## src/rtl/fetch_unit.sv

```systemverilog
// rtl/fetch_unit.sv - PC/fetch stage: drives instruction memory, captures IR, resolves BR locally
module fetch_unit #(
  parameter int          IMEM_DEPTH = 256,
  parameter logic [31:0] PC_RESET   = 32'd0
) (
  input  logic        clk,
  input  logic        rst_n,
  input  logic        stall_i,
  input  logic        flush_i,
  input  logic [31:0] flush_target_i,
  output logic [31:0] im_addr_o,
  output logic        im_read_o,
  input  logic [31:0] im_data_i,
  output logic [31:0] ir_o,
  output logic [31:0] ir_pc_o,
  output logic        ir_valid_o,
  output logic        halt_o,
  output logic        pc_oob_o
);

  localparam logic [1:0] ST_RUN   = 2'd0;
  localparam logic [1:0] ST_HALT  = 2'd1;
  localparam logic [1:0] ST_ERROR = 2'd2;

  localparam logic [31:0] DEPTH32   = 32'(IMEM_DEPTH);
  localparam logic [5:0]  OPC_BR    = 6'b110000;

  logic [1:0]  state_q, state_d;
  logic [31:0] pc_q, pc_d;
  logic [31:0] ir_q, ir_d;
  logic [31:0] ir_pc_q, ir_pc_d;
  logic        ir_valid_q, ir_valid_d;

  logic        pc_in_range;
  logic        flush_in_range;
  logic        is_br;
  logic        is_self_loop;
  logic [31:0] br_off;
  logic [31:0] pc_seq;

  // Range checks and branch decode of the word currently returned by memory
  always_comb begin
    pc_in_range    = (pc_q < DEPTH32);
    flush_in_range = (flush_target_i < DEPTH32);
    is_br          = (im_data_i[31:26] == OPC_BR);
    is_self_loop   = &im_data_i[25:0];
    br_off         = {{6{im_data_i[25]}}, im_data_i[25:0]};
    pc_seq         = pc_q + 32'd1;
  end

  // Next-state logic: flush beats stall beats normal fetch
  always_comb begin
    state_d    = state_q;
    pc_d       = pc_q;
    ir_d       = ir_q;
    ir_pc_d    = ir_pc_q;
    ir_valid_d = ir_valid_q;

    if (flush_i) begin
      // Redirect from execute; IR contents are kept but marked dead
      pc_d       = flush_target_i;
      ir_valid_d = 1'b0;
      state_d    = flush_in_range ? ST_RUN : ST_ERROR;
    end else begin
      case (state_q)
        ST_RUN: begin
          if (!pc_in_range) begin
            // A previous redirect left the PC outside memory: no fetch
            state_d    = ST_ERROR;
            ir_valid_d = 1'b0;
          end else if (!stall_i) begin
            // im_data_i is only consumed here, where im_read_o is high
            ir_d       = im_data_i;
            ir_pc_d    = pc_q;
            ir_valid_d = 1'b1;
            if (is_br && is_self_loop) begin
              state_d = ST_HALT;
            end else if (is_br) begin
              pc_d = pc_seq + br_off;
            end else begin
              pc_d = pc_seq;
            end
          end
        end
        ST_HALT: begin
          if (!stall_i) begin
            ir_valid_d = 1'b0;
          end
        end
        ST_ERROR: begin
          ir_valid_d = 1'b0;
        end
        default: begin
          state_d    = ST_ERROR;
          ir_valid_d = 1'b0;
        end
      endcase
    end
  end

  // State registers with asynchronous active-low reset
  always_ff @(posedge clk or negedge rst_n) begin
    if (!rst_n) begin
      state_q    <= ST_RUN;
      pc_q       <= PC_RESET;
      ir_q       <= 32'd0;
      ir_pc_q    <= 32'd0;
      ir_valid_q <= 1'b0;
    end else begin
      state_q    <= state_d;
      pc_q       <= pc_d;
      ir_q       <= ir_d;
      ir_pc_q    <= ir_pc_d;
      ir_valid_q <= ir_valid_d;
    end
  end

  assign im_addr_o  = pc_q;
  assign im_read_o  = (state_q == ST_RUN) && pc_in_range;
  assign ir_o       = ir_q;
  assign ir_pc_o    = ir_pc_q;
  assign ir_valid_o = ir_valid_q;
  assign halt_o     = (state_q == ST_HALT);
  assign pc_oob_o   = (state_q == ST_ERROR);

endmodule

```

## config.mk

```make
export PLATFORM = ihp-sg13g2
export DESIGN_NAME = fetch_unit
export DESIGN_NICKNAME = d
export VERILOG_FILES = /design/src/rtl/fetch_unit.sv
export SDC_FILE = /design/constraint.sdc
export NUM_CORES = 1
export LEC_CHECK = 0
export BUFFER_PORTS_ARGS = -buffer_cell sg13g2_buf_2
export CORE_UTILIZATION = 40
export DETAILED_ROUTE_END_ITERATION = 8
export SETUP_SLACK_MARGIN = 0.1
export SYNTH_ARGS = -nofsm -noshare
export SYNTH_HDL_FRONTEND = slang
export SYNTH_SLANG_ARGS = --single-unit
```

## constraint.sdc

```tcl
create_clock -name clk -period 3 [get_ports clk]
set_input_delay 0.6 -clock clk [delete_from_list [all_inputs] [get_ports clk]]
set_output_delay 0.6 -clock clk [all_outputs]
set_load 0.02 [all_outputs]
```

## ihp-sg13g2_excerpts/config.mk

```make
# From ihp-sg13g2/config.mk (excerpt)
# The design's config.mk overrides what is set with ?=.
export DONT_USE_CELLS += \
sg13g2_lgcp_1 \
sg13g2_sighold \
sg13g2_slgcp_1 \
sg13g2_dfrbp_2
export MIN_ROUTING_LAYER    ?= Metal2
export MAX_ROUTING_LAYER    ?= Metal5
```

## ihp-sg13g2_excerpts/tech.lef

```lef
# From ihp-sg13g2/lef/sg13g2_tech.lef (excerpt)
LAYER Metal2
  TYPE ROUTING ;
  DIRECTION VERTICAL ;
  PITCH 0.48 ;
  WIDTH 0.20 ;
END Metal2
LAYER Metal3
  TYPE ROUTING ;
  DIRECTION HORIZONTAL ;
  PITCH 0.42 ;
  WIDTH 0.20 ;
END Metal3
LAYER Metal4
  TYPE ROUTING ;
  DIRECTION VERTICAL ;
  PITCH 0.48 ;
  WIDTH 0.20 ;
END Metal4
LAYER Metal5
  TYPE ROUTING ;
  DIRECTION HORIZONTAL ;
  PITCH 0.42 ;
  WIDTH 0.20 ;
END Metal5
# From ihp-sg13g2/lef/sg13g2_stdcell.lef (excerpt)
SITE CoreSite
  CLASS CORE ;
  SIZE 0.48 BY 3.78 ;
END CoreSite
```

## ihp-sg13g2_excerpts/setRC.tcl

```tcl
# From ihp-sg13g2/setRC.tcl (excerpt)
# Resistance in kohm and capacitance in pF, per um of wire. Final timing uses extracted values instead.
set_layer_rc -layer Metal2 -resistance 2.53519E-03 -capacitance 1.69121E-04
set_layer_rc -layer Metal3 -resistance 1.54329E-03 -capacitance 1.82832E-04
set_layer_rc -layer Metal4 -resistance 6.31424E-04 -capacitance 1.66454E-04
set_layer_rc -layer Metal5 -resistance 6.84051E-04 -capacitance 8.57431E-05
set_wire_rc -signal -resistance 2.07259E-03 -capacitance 1.73072E-04
set_wire_rc -clock -resistance 2.48603E-03 -capacitance 1.44812E-04
```

## ihp-sg13g2_excerpts/cells.lib

```liberty
/* An excerpt, not the whole library; the values are those that the flow read. Cells: for some kinds
   of gate, the type with the most instances after synthesis (run 1). Some cells of the worst setup
   path after layout (run 1) are included. Some of that path's arcs have their delay table, with
   only the index points near the path's slews and loads. Of an arc's conditions, only those that
   set its delay on the path are kept. Further tables are examples, with their first few index
   points only. Other cells, attributes and tables are omitted. */
/* ihp-sg13g2/lib/sg13g2_stdcell_typ_1p20V_25C.lib */
library (sg13g2_stdcell_typ_1p20V_25C) {
  delay_model : table_lookup;
  capacitive_load_unit (1,pf);
  leakage_power_unit : "1pW";
  time_unit : "1ns";
  voltage_unit : "1V";
  nom_temperature : 25;
  nom_voltage : 1.2;
  operating_conditions (sg13g2_stdcell_typ_1p20V_25C) {
    process : 1;
    temperature : 25;
    voltage : 1.2;
  }
  lu_table_template (TIMING_DELAY_7x7ds1) {
    variable_1 : input_net_transition;
    variable_2 : total_output_net_capacitance;
  }
  power_lut_template (passive_POWER_7x1ds1) {
    variable_1 : input_transition_time;
  }
  cell (sg13g2_a21oi_1) {
    area : 9.072;
    cell_leakage_power : 114.477;
    pin (Y) {
      direction : "output";
      function : "!((A1*A2)+B1)";
    }
    pin (A1) {
      direction : "input";
      capacitance : 0.00301392;
    }
    pin (A2) {
      direction : "input";
      capacitance : 0.00304949;
    }
    pin (B1) {
      direction : "input";
      capacitance : 0.00287829;
    }
  }
  cell (sg13g2_a221oi_1) {
    area : 14.5152;
    pin (Y) {
      direction : "output";
      function : "!((A1*A2)+(B1*B2)+C1)";
      timing () {
        related_pin : "C1";
        timing_sense : negative_unate;
        timing_type : combinational;
        when : "(!A1 * !A2 * B1 * !B2)";
        cell_fall (TIMING_DELAY_7x7ds1) {
          index_1 ("0.0186, 0.0966, 0.174");
          index_2 ("0.001, 0.0234");
          values ( \
            "0.0251661, 0.0766591", \
            "0.0502462, 0.123242", \
            "0.0637931, 0.158347" \
          );
        }
      }
    }
    pin (A1) {
      direction : "input";
      capacitance : 0.00296655;
    }
    pin (A2) {
      direction : "input";
      capacitance : 0.00300247;
    }
    pin (B1) {
      direction : "input";
      capacitance : 0.00292453;
    }
    pin (B2) {
      direction : "input";
      capacitance : 0.00302059;
    }
    pin (C1) {
      direction : "input";
      capacitance : 0.0028559;
    }
  }
  cell (sg13g2_buf_1) {
    area : 7.2576;
    cell_leakage_power : 110.317;
    pin (X) {
      direction : "output";
      function : "A";
    }
    pin (A) {
      direction : "input";
      capacitance : 0.00226339;
    }
  }
  cell (sg13g2_buf_4) {
    area : 14.5152;
    pin (X) {
      direction : "output";
      function : "A";
      timing () {
        related_pin : "A";
        timing_sense : positive_unate;
        timing_type : combinational;
        cell_fall (TIMING_DELAY_7x7ds1) {
          index_1 ("0.0186, 0.0966");
          index_2 ("0.001, 0.0936");
          values ( \
            "0.0624446, 0.126646", \
            "0.0998451, 0.165055" \
          );
        }
      }
    }
    pin (A) {
      direction : "input";
      capacitance : 0.00370215;
    }
  }
  cell (sg13g2_dfrbpq_1) {
    area : 48.9888;
    cell_leakage_power : 510.516;
    pin (Q) {
      direction : "output";
      function : "IQ";
    }
    pin (CLK) {
      direction : "input";
      capacitance : 0.00276968;
      internal_power () {
        rise_power (passive_POWER_7x1ds1) {
          index_1 ("0.0186, 0.0966");
          values ( \
            "0.0110468, 0.0106605" \
          );
        }
      }
    }
    pin (D) {
      direction : "input";
      capacitance : 0.00141962;
    }
    pin (RESET_B) {
      direction : "input";
      capacitance : 0.00508666;
    }
    ff (IQ,IQN) {
      clear : "RESET_B'";
      clocked_on : "CLK";
      next_state : "D";
    }
  }
  cell (sg13g2_nand4_1) {
    area : 10.8864;
    pin (Y) {
      direction : "output";
      function : "!(A*B*C*D)";
      timing () {
        related_pin : "C";
        timing_sense : negative_unate;
        timing_type : combinational;
        cell_fall (TIMING_DELAY_7x7ds1) {
          index_1 ("0.0186, 0.0966, 0.174");
          index_2 ("0.001, 0.0234");
          values ( \
            "0.0791897, 0.257114", \
            "0.10484, 0.287102", \
            "0.122763, 0.31317" \
          );
        }
      }
    }
    pin (A) {
      direction : "input";
      capacitance : 0.00287103;
    }
    pin (B) {
      direction : "input";
      capacitance : 0.00301034;
    }
    pin (C) {
      direction : "input";
      capacitance : 0.00302907;
    }
    pin (D) {
      direction : "input";
      capacitance : 0.00299934;
    }
  }
  cell (sg13g2_nor2_1) {
    area : 7.2576;
    cell_leakage_power : 82.9235;
    pin (Y) {
      direction : "output";
      function : "!(A+B)";
    }
    pin (A) {
      direction : "input";
      capacitance : 0.00304068;
    }
    pin (B) {
      direction : "input";
      capacitance : 0.00291906;
    }
  }
  cell (sg13g2_nor4_2) {
    area : 21.7728;
    pin (Y) {
      direction : "output";
      function : "!(A+B+C+D)";
      timing () {
        related_pin : "B";
        timing_sense : negative_unate;
        timing_type : combinational;
        cell_rise (TIMING_DELAY_7x7ds1) {
          index_1 ("0.0186, 0.0966");
          index_2 ("0.001, 0.0468");
          values ( \
            "0.106402, 0.381209", \
            "0.131772, 0.407908" \
          );
        }
      }
    }
    pin (A) {
      direction : "input";
      capacitance : 0.00575888;
    }
    pin (B) {
      direction : "input";
      capacitance : 0.00571716;
    }
    pin (C) {
      direction : "input";
      capacitance : 0.00567206;
    }
    pin (D) {
      direction : "input";
      capacitance : 0.00553397;
    }
  }
  cell (sg13g2_o21ai_1) {
    area : 9.072;
    cell_leakage_power : 126.64;
    pin (Y) {
      direction : "output";
      function : "!((A1+A2)*B1)";
    }
    pin (A1) {
      direction : "input";
      capacitance : 0.00337155;
    }
    pin (A2) {
      direction : "input";
      capacitance : 0.0033406;
    }
    pin (B1) {
      direction : "input";
      capacitance : 0.00320963;
    }
  }
}
```

Word-level counts from Yosys, hierarchy flattened --
Index checks and enable logic that the tools add are counted.
Storage, ports and cells: ROM bits 0, output and inout port bits 100, word-level logic and storage cells 48, memories kept 0, register bits after elaboration 99, bits in latches 0, bits of input ports 68, memory bits (writable) 0
Operators by class: order comparisons 2, reduce and logical (&&, ||, !) cells 11, divide/modulo/power cells 0, bitwise operators 2, $mul 0, shift operators 0, $add $sub $neg 2, equal/unequal tests 9, mux-type cells 17
Operator list (number):
- 32-bit 2-to-1 mux | 6
- 32-bit by 9-bit < comparator with 1-bit output, second input constant | 2
- 32-bit by 1-bit adder with 32-bit output, second input constant | 1
- 32-bit adder | 1
- 26-bit AND reduction | 1
- 2-bit 2-to-1 mux | 5
- 4-bit != test, second input constant | 2
- 4-bit AND reduction | 2
- 6-bit == test, second input constant | 1
- 1-bit 2-to-1 mux | 4
- 2-bit by 1-bit != test with 1-bit output, second input constant | 2
- 2-bit case mux with 2 select lines | 1
- 2-bit nonzero test | 2
- 3-bit != test, second input constant | 1
- 3-bit AND reduction | 1
- 2-bit by 1-bit == test with 1-bit output, second input constant | 1
- 2-bit == test, second input constant | 1
- 1-bit logical AND | 2
- 2-bit zero test | 1
- 2-bit != test, second input constant | 1
- 1-bit inverter | 2
- 1-bit case mux with 2 select lines | 1
- 2-bit AND reduction | 1
- 2-bit OR reduction | 1

Depth between registers and ports, before layout --
Gate-level depths: netlist (run 1).
depth in word-level cells 8, depth in mapped cells 22, depth with buffers taken out 17

Worst setup path after synthesis (run 1) --
OpenSTA, ideal clock, no wires.
path kind input to register, start input im_data_i[1], end register pc_q[27], in the netlist im_addr_o[27], setup slack -99 ps, path buffers 2, library setup time 118 ps, data required time 2882 ps, stages on the path 18, arrival time 2981 ps, cells stage by stage buf_2 o21ai_1 a221oi_1 nor2b_2 a221oi_1 o21ai_1 a22oi_1 o21ai_1 o21ai_1 a221oi_1 nor3_2 a221oi_1 and2_1 buf_8 and3_1 nor3_2 nor4_2 nand2b_1
Between the ends: cells in the longest elaborated chain, start to end 7, elaborated cells on any way between the ends 11, classes of those cells add/sub: 1; eq/ne: 1; mux: 6; reduce/logical: 3
Ends and longest elaborated chain:
- start: declaration | line 13 | input logic [31:0] im_data_i,
- 32-bit adder | line 79 | pc_d = pc_seq + br_off;
- 32-bit 2-to-1 mux | line 78 | end else if (is_br) begin
- 32-bit 2-to-1 mux | line 76 | if (is_br && is_self_loop) begin
- 32-bit 2-to-1 mux | line 71 | end else if (!stall_i) begin
- 32-bit 2-to-1 mux | line 67 | if (!pc_in_range) begin
- 32-bit 2-to-1 mux | line 65 | case (state_q)
- 32-bit 2-to-1 mux | line 59 | if (flush_i) begin
- end signal: assignment | line 111 | pc_q <= pc_d;
- end: declaration | line 29 | logic [31:0] pc_q, pc_d;
Parallel ways exist; a longest one is shown, timed or not. The select of a mux whose other input is x is not followed. A chain may end at the register's enable or synchronous reset.

Worst setup path in the final report (run 1) --
start register pc_q[2], in the netlist im_addr_o[2], end register pc_q[26], in the netlist im_addr_o[26]
Between the ends: cells in the longest elaborated chain, start to end 8, elaborated cells on any way between the ends 11, classes of those cells add/sub: 2; order compare: 1; mux: 6; reduce/logical: 2
Ends and longest elaborated chain:
- 32-bit by 1-bit adder with 32-bit output | line 48 | pc_seq = pc_q + 32'd1;
- 32-bit adder | line 79
- 32-bit 2-to-1 mux | line 78
- 32-bit 2-to-1 mux | line 76
- 32-bit 2-to-1 mux | line 71
- 32-bit 2-to-1 mux | line 67
- 32-bit 2-to-1 mux | line 65
- 32-bit 2-to-1 mux | line 59
Parallel ways exist; a longest one is shown, timed or not. The select of a mux whose other input is x is not followed.

The excerpt's cells in the synthesized netlist (run 1) --
Cells by type:
- o21ai_1 | number 109, area 988.8 µm²
- dfrbpq_1 | number 99, area 4849.9 µm²
- buf_1 | number 77, area 558.8 µm²
- nor2_1 | number 71, area 515.3 µm²
- a21oi_1 | number 64, area 580.6 µm²
- a221oi_1 | number 20, area 290.3 µm²
- nand4_1 | number 16, area 174.2 µm²
- buf_4 | number 2, area 29.0 µm²
- nor4_2 | number 1, area 21.8 µm²
- other types (23) | number 472, area 5213.8 µm²
- all cells | number 931, area 13222.6 µm²

Cell delays on the worst setup path of the routed design (run 1) --
Extracted parasitics: loads include the wires, and delays are computed at the effective capacitance, not at the whole load.
Launch: path kind register to register, launch clock arrival 0.2976 ns
Arc by arc:
- dfrbpq_2 | pins CLK -> Q, transitions rise -> rise, input wire delay 0.0000 ns, slew at the input 0.0300 ns, fanout 3, output load 0.0194 pF, arc delay 0.2016 ns
- and4_1 | pins C -> X, transitions rise -> rise, input wire delay 0.0003 ns, slew at the input 0.0518 ns, fanout 3, output load 0.0134 pF, arc delay 0.1938 ns
- nand4_1 | pins C -> Y, transitions rise -> fall, input wire delay 0.0002 ns, slew at the input 0.0772 ns, fanout 1, output load 0.0042 pF, arc delay 0.1246 ns
- buf_4 | pins A -> X, transitions fall -> fall, input wire delay 0.0000 ns, slew at the input 0.0917 ns, fanout 8, output load 0.0593 pF, arc delay 0.1362 ns
- nor4_2 | pins B -> Y, transitions fall -> rise, input wire delay 0.0042 ns, slew at the input 0.0615 ns, fanout 2, output load 0.0149 pF, arc delay 0.2041 ns
- buf_1 | pins A -> X, transitions rise -> rise, input wire delay 0.0004 ns, slew at the input 0.1925 ns, fanout 3, output load 0.0128 pF, arc delay 0.1426 ns
- and2_1 | pins B -> X, transitions rise -> rise, input wire delay 0.0000 ns, slew at the input 0.0638 ns, fanout 3, output load 0.0154 pF, arc delay 0.1331 ns
- buf_1 | pins A -> X, transitions rise -> rise, input wire delay 0.0001 ns, slew at the input 0.0745 ns, fanout 8, output load 0.0394 pF, arc delay 0.1843 ns
- a21oi_1 | pins A2 -> Y, transitions rise -> fall, input wire delay 0.0003 ns, slew at the input 0.1658 ns, fanout 1, output load 0.0042 pF, arc delay 0.1057 ns
- o21ai_1 | pins A1 -> Y, transitions fall -> rise, input wire delay 0.0000 ns, slew at the input 0.0604 ns, fanout 1, output load 0.0058 pF, arc delay 0.1158 ns
- a221oi_1 | pins C1 -> Y, transitions rise -> fall, input wire delay 0.0001 ns, slew at the input 0.0947 ns, fanout 1, output load 0.0070 pF, arc delay 0.0689 ns
- a221oi_1 | pins B2 -> Y, transitions fall -> rise, input wire delay 0.0001 ns, slew at the input 0.1031 ns, fanout 3, output load 0.0154 pF, arc delay 0.2677 ns
- o21ai_1 | pins A1 -> Y, transitions rise -> fall, input wire delay 0.0000 ns, slew at the input 0.2602 ns, fanout 1, output load 0.0048 pF, arc delay 0.1239 ns
- a221oi_1 | pins B1 -> Y, transitions fall -> rise, input wire delay 0.0000 ns, slew at the input 0.0745 ns, fanout 3, output load 0.0119 pF, arc delay 0.2133 ns
- and2_1 | pins A -> X, transitions rise -> rise, input wire delay 0.0001 ns, slew at the input 0.2087 ns, fanout 2, output load 0.0097 pF, arc delay 0.1538 ns
- and3_1 | pins A -> X, transitions rise -> rise, input wire delay 0.0002 ns, slew at the input 0.0555 ns, fanout 1, output load 0.0075 pF, arc delay 0.1268 ns
- nor3_2 | pins C -> Y, transitions rise -> fall, input wire delay 0.0001 ns, slew at the input 0.0479 ns, fanout 4, output load 0.0230 pF, arc delay 0.0598 ns
- nor3_2 | pins B -> Y, transitions fall -> rise, input wire delay 0.0004 ns, slew at the input 0.0721 ns, fanout 1, output load 0.0070 pF, arc delay 0.1089 ns
- nor3_2 | pins C -> Y, transitions rise -> fall, input wire delay 0.0001 ns, slew at the input 0.0996 ns, fanout 1, output load 0.0042 pF, arc delay 0.0493 ns
- a21oi_1 | pins B1 -> Y, transitions fall -> rise, input wire delay 0.0000 ns, slew at the input 0.0466 ns, fanout 1, output load 0.0031 pF, arc delay 0.0671 ns
At the end point: arrival time 3.0858 ns, data required time 3.1748 ns, setup slack 0.0891 ns

==> results of run 1 <==
==> worst reg2reg max path: stages, from the launching register on <==
cell and delay, ps:
dfrbpq_2 200, and4_1 190, nand4_1 120, buf_4 140, nor4_2 210, buf_1 140, and2_1 130, buf_1 180
a21oi_1 110, o21ai_1 120, a221oi_1 70, a221oi_1 270, o21ai_1 120, a221oi_1 210, and2_1 150, and3_1 130
nor3_2 60, nor3_2 110, nor3_2 50, a21oi_1 70
==> cells in the mapped netlist (all sizes together), types with 10 or more instances <==
| cell type | instances | area [um2] |
|---|---|---|
| a21o | 13 | 165 |
| a21oi | 64 | 581 |
| a221oi | 20 | 290 |
| a22oi | 20 | 217 |
| and2 | 26 | 236 |
| and4 | 12 | 174 |
| buf | 95 | 820 |
| dfrbpq | 99 | 4850 |
| inv | 44 | 240 |
| mux2 | 55 | 998 |
| nand2 | 55 | 399 |
| nand2b | 28 | 254 |
| nand3 | 28 | 254 |
| nand4 | 16 | 174 |
| nor2 | 71 | 515 |
| nor2b | 40 | 367 |
| nor3 | 29 | 292 |
| nor4 | 21 | 240 |
| o21ai | 109 | 989 |
| xnor2 | 45 | 653 |
| xor2 | 10 | 145 |
==> metal layers <==
layer | vias to the layer above | part of all wire (%) | track usage, %
Metal1 | 3845 | - | -
Metal2 | 3519 | 51 | 23.5
Metal3 | 190 | 45 | 15.4
Metal4 | 0 | 3.1 | 0.0931
Metal5 | - | 0 | 0
==> per-stage QoR <==
stage / area, um2 / power, mW
floorplan: 13300 / 2.25
global placement: 15000 / 2.43
detailed placement: 15000 / 2.43
CTS: 16000 / 3.70
global route: 16200 / 3.85
finish: 16200 / 3.71
==> report_power, final <==
| group | internal (mW) | switching, mW | total (mW) |
|---|---|---|---|
| logic | 0.253 | 0.361 | 0.614 |
| clock network | 0.812 | 0.440 | 1.25 |
| registers | 1.82 | 0.0310 | 1.85 |
==> cell usage in the layout, fill, tap and decap left out, types with 21 or more instances in the layout <==
cell type and n:
dfrbpq_1 95, nand3_1 28, buf_2 189, and2_1 25
nand2b_1 28, nor2_1 69, xnor2_1 45, mux2_1 55
a21oi_1 59, nor3_1 21, nand2_1 55, o21ai_1 109
nor2b_1 39, inv_1 57, buf_1 140
==> flip-flops by register name, summed over array words and instances, names as in the netlist <==
signal	cells
ir_valid_o	1
im_addr_o	32
ir_o	32
state_q	2
ir_pc_o	32
==> area by class of cell <==
cell class / instances / area (um2)
Clock buffer: 17 / 749
Clock inverter: 13 / 70.8
Fill cell: 1917 / 16000
Inverter: 44 / 240
Multi-Input combinational cell: 693 / 7420
Sequential cell: 99 / 4860
Timing Repair Buffer: 338 / 2900
==> what timing repair did <==
action | CTS | global route
setup buffers | 9 | 13
endpoints found under the hold margin | 0 | 0
resized for setup | 17 | 28
endpoints found under the setup margin | 10 | 13
pin swaps | 14 | 27
hold buffers | 0 | 0
==> kinds of logic after synthesis <==
kind of cell | count (synthesis) | synth area share (%)
xor gates and xnor gates | 55 | 6.04
buffers and inverters | 139 | 8.01
AOI/OAI and AO/OA | 226 | 17.0
and+or+nand+nor | 357 | 24.8
muxes | 55 | 7.55
DFF | 99 | 36.7
==> worst max path at each step <==
stage                               end    startpoint  cells after the start  slack, ps
after floorplan           im_addr_o[27]  im_data_i[0]                     18        -10
after global placement    im_addr_o[31]  im_data_i[0]                     18        -40
after detailed placement  im_addr_o[31]  im_data_i[0]                     18       -190
after CTS                 im_addr_o[31]  im_addr_o[3]                     17         90
after global routing      im_addr_o[26]  im_addr_o[3]                     18       -140
final                     im_addr_o[26]  im_addr_o[2]                     19         90
==> flow_metrics.env, run 1 <==
export IMPL_clkLatencyLatePin_ps=310
export IMPL_grt_setup_unrepaired="true"
export IMPL_fin_crit_ps=2910
export IMPL_setup_viol=0
export IMPL_grt_first_pass_wirelength_um=51600
export IMPL_crit_fanout=8
export IMPL_root_buffer="buf_8"
export IMPL_netlist_area_mm2=0.0132
export IMPL_fmax_ghz=0.344
export IMPL_dp_hpwl_um=27700
export IMPL_hp_start="ir_pc_o[30]"
export IMPL_outcome="complete, but fails checks"
export IMPL_ys_flop_type="dfrbpq_1"
export IMPL_critPathTopFamily="simple AND/OR/NAND/NOR gates"
export IMPL_fin_hold_ws_ps=273
export IMPL_slowest_delay_ps=270
export IMPL_ir_worst_vdd_mv=23.9
export IMPL_drt_iter0_markers=433
export IMPL_numClockSinks=99
export IMPL_worstHoldEndpoint="ir_pc_o[30]"
export IMPL_wl_metal2_um=17900
export IMPL_synthToLayoutAreaGrowth_pct=22.7
export IMPL_yosysWarnings=1
export IMPL_drive_gt1_share_pct=20.3
export IMPL_path_buf_inv=3
export IMPL_setup_worst_path_class="reg2reg"
export IMPL_antennaDiodeCount=0
export IMPL_r2r_end="im_addr_o[26]"
export IMPL_wirelength_um=34800
export IMPL_start_util_pct=41.0
export IMPL_wl_metal3_um=15800
export IMPL_syn_nets=999
export IMPL_nets=1261
export IMPL_r2r_slack_ps=90
export IMPL_grt_max_degree=17
export IMPL_cts_tree="done"
export IMPL_hold_path_class="reg2reg"
export IMPL_startpoint_type="flop"
export IMPL_required_ps=3170
export IMPL_post_route_period_util_pct=97.0
export IMPL_p_per_area_mw_per_mm2=229
export IMPL_dp_slack_ps=-187
export IMPL_slew_headroom_pct=82.8
export IMPL_clock_path_buffers=2
export IMPL_slew_violations=0
export IMPL_overflow=0
export IMPL_syn_avg_cell_area_um2=14.2
export IMPL_gp_congestion=0.555
export IMPL_wl_per_cell_um=28.9
export IMPL_core_mm2=0.0322
export IMPL_grt_use_total_pct=9.54
export IMPL_whs_path_depth=1
export IMPL_grt_pass1_vias=7492
export IMPL_nWellTaps=0
export IMPL_cts_clk_slew_worst_paths_ps=30
export IMPL_vias_per_cell=6.27
export IMPL_antenna_found_initial=0
export IMPL_critPathSlowestCell="a221oi_1"
export IMPL_drc=0
export IMPL_die_area_mm2=0.0470
export IMPL_tightest_slew_ps=431
export IMPL_finalWorstSetupSlack_ps=89.1
export IMPL_hold_violations=0
export IMPL_maxCapViolCount=0
export IMPL_dp_cells=1152
export IMPL_cts_htree_levels=4
export IMPL_final_cells=1204
export IMPL_synth_cell_type_count=32
export IMPL_drv_fanout=1
export IMPL_drt_pass1_iterations=4
export IMPL_io_buffers=167
export IMPL_path_cells="and4_1, nand4_1, buf_4, nor4_2, buf_1, and2_1, buf_1, a21oi_1, o21ai_1, a221oi_1, a221oi_1, o21ai_1, a221oi_1, and2_1, and3_1, nor3_2, nor3_2, nor3_2, a21oi_1"
export IMPL_ant_nets=0
export IMPL_ys_seq_elements=99
export IMPL_finalSetupTns_ps=0
export IMPL_skew_ps=12.9
export IMPL_ys_seq_area_share_pct=36.7
export IMPL_die_x_um=217
export IMPL_dr_wl_metal4_um=1080
export IMPL_violations="fanout limit"
export IMPL_die_height_um=217
export IMPL_ios=168
export IMPL_final_util_pct=50.3
export IMPL_synthCells=931
export IMPL_crit_arrival_ps=3090
export IMPL_r2r_start="im_addr_o[2]"
export IMPL_cts_buffers=17
export IMPL_critPathCaptureType="flop"
export IMPL_reg2regPathDepth=19
export IMPL_p_leak_nw=1090
export IMPL_dr_total_vias=7554
export IMPL_row_count=47
Power figures use the tool's default switching activity.
==> run 2: changes to the inputs <==
--- a/config.mk
+++ b/config.mk
@@ -6,6 +6,7 @@
 export NUM_CORES = 1
 export LEC_CHECK = 0
 export BUFFER_PORTS_ARGS = -buffer_cell sg13g2_buf_2
+export CORE_MARGIN = 20
 export CORE_UTILIZATION = 40
 export DETAILED_ROUTE_END_ITERATION = 8
 export SETUP_SLACK_MARGIN = 0.1
==> constraint.sdc (replaced) <==
create_clock -name clk -period 3.5 [get_ports clk]
set_input_delay 0.7 -clock clk [delete_from_list [all_inputs] [get_ports clk]]
set_output_delay 0.7 -clock clk [all_outputs]
set_load 0.02 [all_outputs]
==> run 2 against run 1 <==
Compared with the run above:
- total power fell by 16%
- clock skew shrank 7.6 ps
- the run still ends with fanout limit unresolved
- first-iteration DRC count increased by 13%
- clock power decreased by 14%
- flip-flop and latch count stayed put
- core utilization down 1.9 points
- critical endpoint unchanged
- largest power group unchanged
==> flow_metrics.env, run 2 (synthesis gave the netlist of run 1 again) <==
export IMPL_die_area_mm2=0.0492
export IMPL_antenna_found_initial=0
export IMPL_dp_hpwl_um=28300
export IMPL_gp_congestion=0.558
export IMPL_wirelength_um=35100
export IMPL_p_leak_nw=1110
export IMPL_antennaDiodeCount=0
export IMPL_cts_clk_slew_worst_paths_ps=30
export IMPL_critPathCaptureType="flop"
export IMPL_nets=1211
export IMPL_p_per_area_mw_per_mm2=201
export IMPL_final_cell_mix="buf_2 (175), buf_1 (113), o21ai_1 (109)"
export IMPL_cts_tree="done"
export IMPL_post_route_period_util_pct=91.1
export IMPL_crit_arrival_ps=3370
export IMPL_setup_viol=0
export IMPL_cts_htree_levels=4
export IMPL_required_ps=3680
export IMPL_crit_fanout=7
export IMPL_outcome="complete, but fails checks"
export IMPL_startpoint_type="flop"
export IMPL_maxCapViolCount=0
export IMPL_r2r_slack_ps=310
export IMPL_wl_per_cell_um=30.4
export IMPL_clock_path_buffers=2
export IMPL_dr_total_vias=7409
export IMPL_fmax_ghz=0.314
export IMPL_hold_path_class="reg2reg"
export IMPL_violations="fanout limit"
export IMPL_layout_commonest_cell="buf_2"
export IMPL_whs_path_depth=1
export IMPL_start_util_pct=41.0
export IMPL_vias_per_cell=6.42
export IMPL_ant_nets=0
export IMPL_overflow=0
export IMPL_placed_area_mm2=0.0147
export IMPL_hold_violations=0
export IMPL_r2r_start="im_addr_o[1]"
export IMPL_die_height_um=222
export IMPL_slew_violations=0
export IMPL_fin_crit_ps=3190
export IMPL_grt_pass1_vias=7432
export IMPL_drt_pass1_iterations=5
export IMPL_skew_ps=5.31
export IMPL_postCtsHoldBufs=0
export IMPL_design_area_mm2=0.0156
export IMPL_die_x_um=222
export IMPL_reg2regPathDepth=20
export IMPL_slew_headroom_pct=83.3
export IMPL_clkLatencyLatePin_ps=300
export IMPL_core_mm2=0.0322
export IMPL_worstHoldEndpoint="ir_pc_o[18]"
export IMPL_root_buffer="buf_8"
export IMPL_grt_use_total_pct=9.30
export IMPL_grt_first_pass_wirelength_um=51900
export IMPL_cts_buffers=17
export IMPL_drt_iter0_markers=490
export IMPL_r2r_end="im_addr_o[26]"
export IMPL_row_count=47
export IMPL_io_buffers=167
export IMPL_numClockSinks=99
export IMPL_tightest_slew_ps=420
export IMPL_drv_fanout=1
export IMPL_drive_gt1_share_pct=17.2
export IMPL_finalSetupTns_ps=0
export IMPL_drc=0
export IMPL_nWellTaps=0
export IMPL_grt_max_degree=17
export IMPL_synthToLayoutAreaGrowth_pct=18.2
export IMPL_ios=168
export IMPL_ir_worst_vdd_mv=7.32
export IMPL_hp_start="ir_pc_o[18]"
export IMPL_setup_worst_path_class="reg2reg"
export IMPL_grt_setup_unrepaired="false"
-- run 2: cell count changes in the layout (fill, tap and decap cells not counted), moves of 3 or more --
cell	before	now
buf_8	5	1
a21oi_2	5	0
buf_2	189	175
dfrbpq_2	4	0
buf_4	5	0
buf_1	140	113
nor4_2	4	1
dfrbpq_1	95	99
a21oi_1	59	64
nor3_2	8	4
nor4_1	17	20
nor3_1	21	25
-- run 2: stage by stage --
step / setup WS, ps / hold WS, ps / instances / utilization (%) / power, mW
after floorplan: 301 / 320 / 931 / - / 1.92
after global placement: 230 / 264 / 1114 / 45.7 / 2.07
after detailed placement: 139 / 266 / 1114 / 45.7 / 2.07
after CTS: 245 / 275 / 1144 / 48.2 / 3.14
after global routing: 39.8 / 280 / 1154 / 48.5 / 3.25
final: 311 / 271 / 1154 / 48.5 / 3.14
-- run 2: per-layer routing --
| layer | part of all wire [%] | global-route usage [%] | vias to the layer above | wire, um |
|---|---|---|---|---|
| Metal1 | - | - | 3737 | - |
| Metal2 | 48 | 21.6 | 3439 | 16900 |
| Metal3 | 48 | 16.0 | 225 | 16900 |
| Metal4 | 3.9 | 0.181 | 8 | 1360 |
| Metal5 | 0.091 | 0 | - | 32 |
-- run 2: final cells by class --
| cell class | instances | area [um2] |
|---|---|---|
| clock inverters | 13 | 70.8 |
| fillers | 1969 | 16600 |
| repair buffers | 288 | 2410 |
| multi-input cells | 693 | 7320 |
| clock buffers | 17 | 749 |
| inverters | 44 | 240 |
| flip-flops and latches | 99 | 4850 |
-- run 2: where the power goes --
| part | internal, mW | switching, mW |
|---|---|---|
| Combinational | 0.191 | 0.293 |
| Sequential | 1.56 | 0.0324 |
| Clock | 0.696 | 0.369 |
| Total | 2.44 | 0.694 |
-- run 2: critical path, stage by stage (launching register included) --
cell and delay, ps:
dfrbpq_1 250, and4_2 270, nand4_1 120, buf_2 120, nor4_1 190, buf_1 190, nand4_1 190, nor4_1 140
buf_1 190, a21oi_1 110, a221oi_1 190, a221oi_1 130, buf_2 120, nor3_2 110, a221oi_1 150, and2_1 120
and3_1 80, nor3_2 180, nor3_2 80, nor3_1 90, a21oi_1 50
-- run 2: timing repair --
item	in CTS	in global routing
setup buffers	0	10
resized for setup	0	1
endpoints found under the setup margin	0	9
-- run 2: worst max path at each step --
| stage | from | to | slack [ps] | depth (start not counted) |
|---|---|---|---|---|
| final | im_addr_o[1] | im_addr_o[26] | 310 | 20 |
| after global routing | im_addr_o[1] | im_addr_o[26] | 40 | 20 |
| after CTS | im_addr_o[1] | im_addr_o[31] | 250 | 16 |
| after detailed placement | im_data_i[2] | im_addr_o[29] | 140 | 17 |
| after global placement | im_data_i[1] | im_addr_o[26] | 230 | 19 |
| after floorplan | im_data_i[1] | im_addr_o[27] | 300 | 18 |
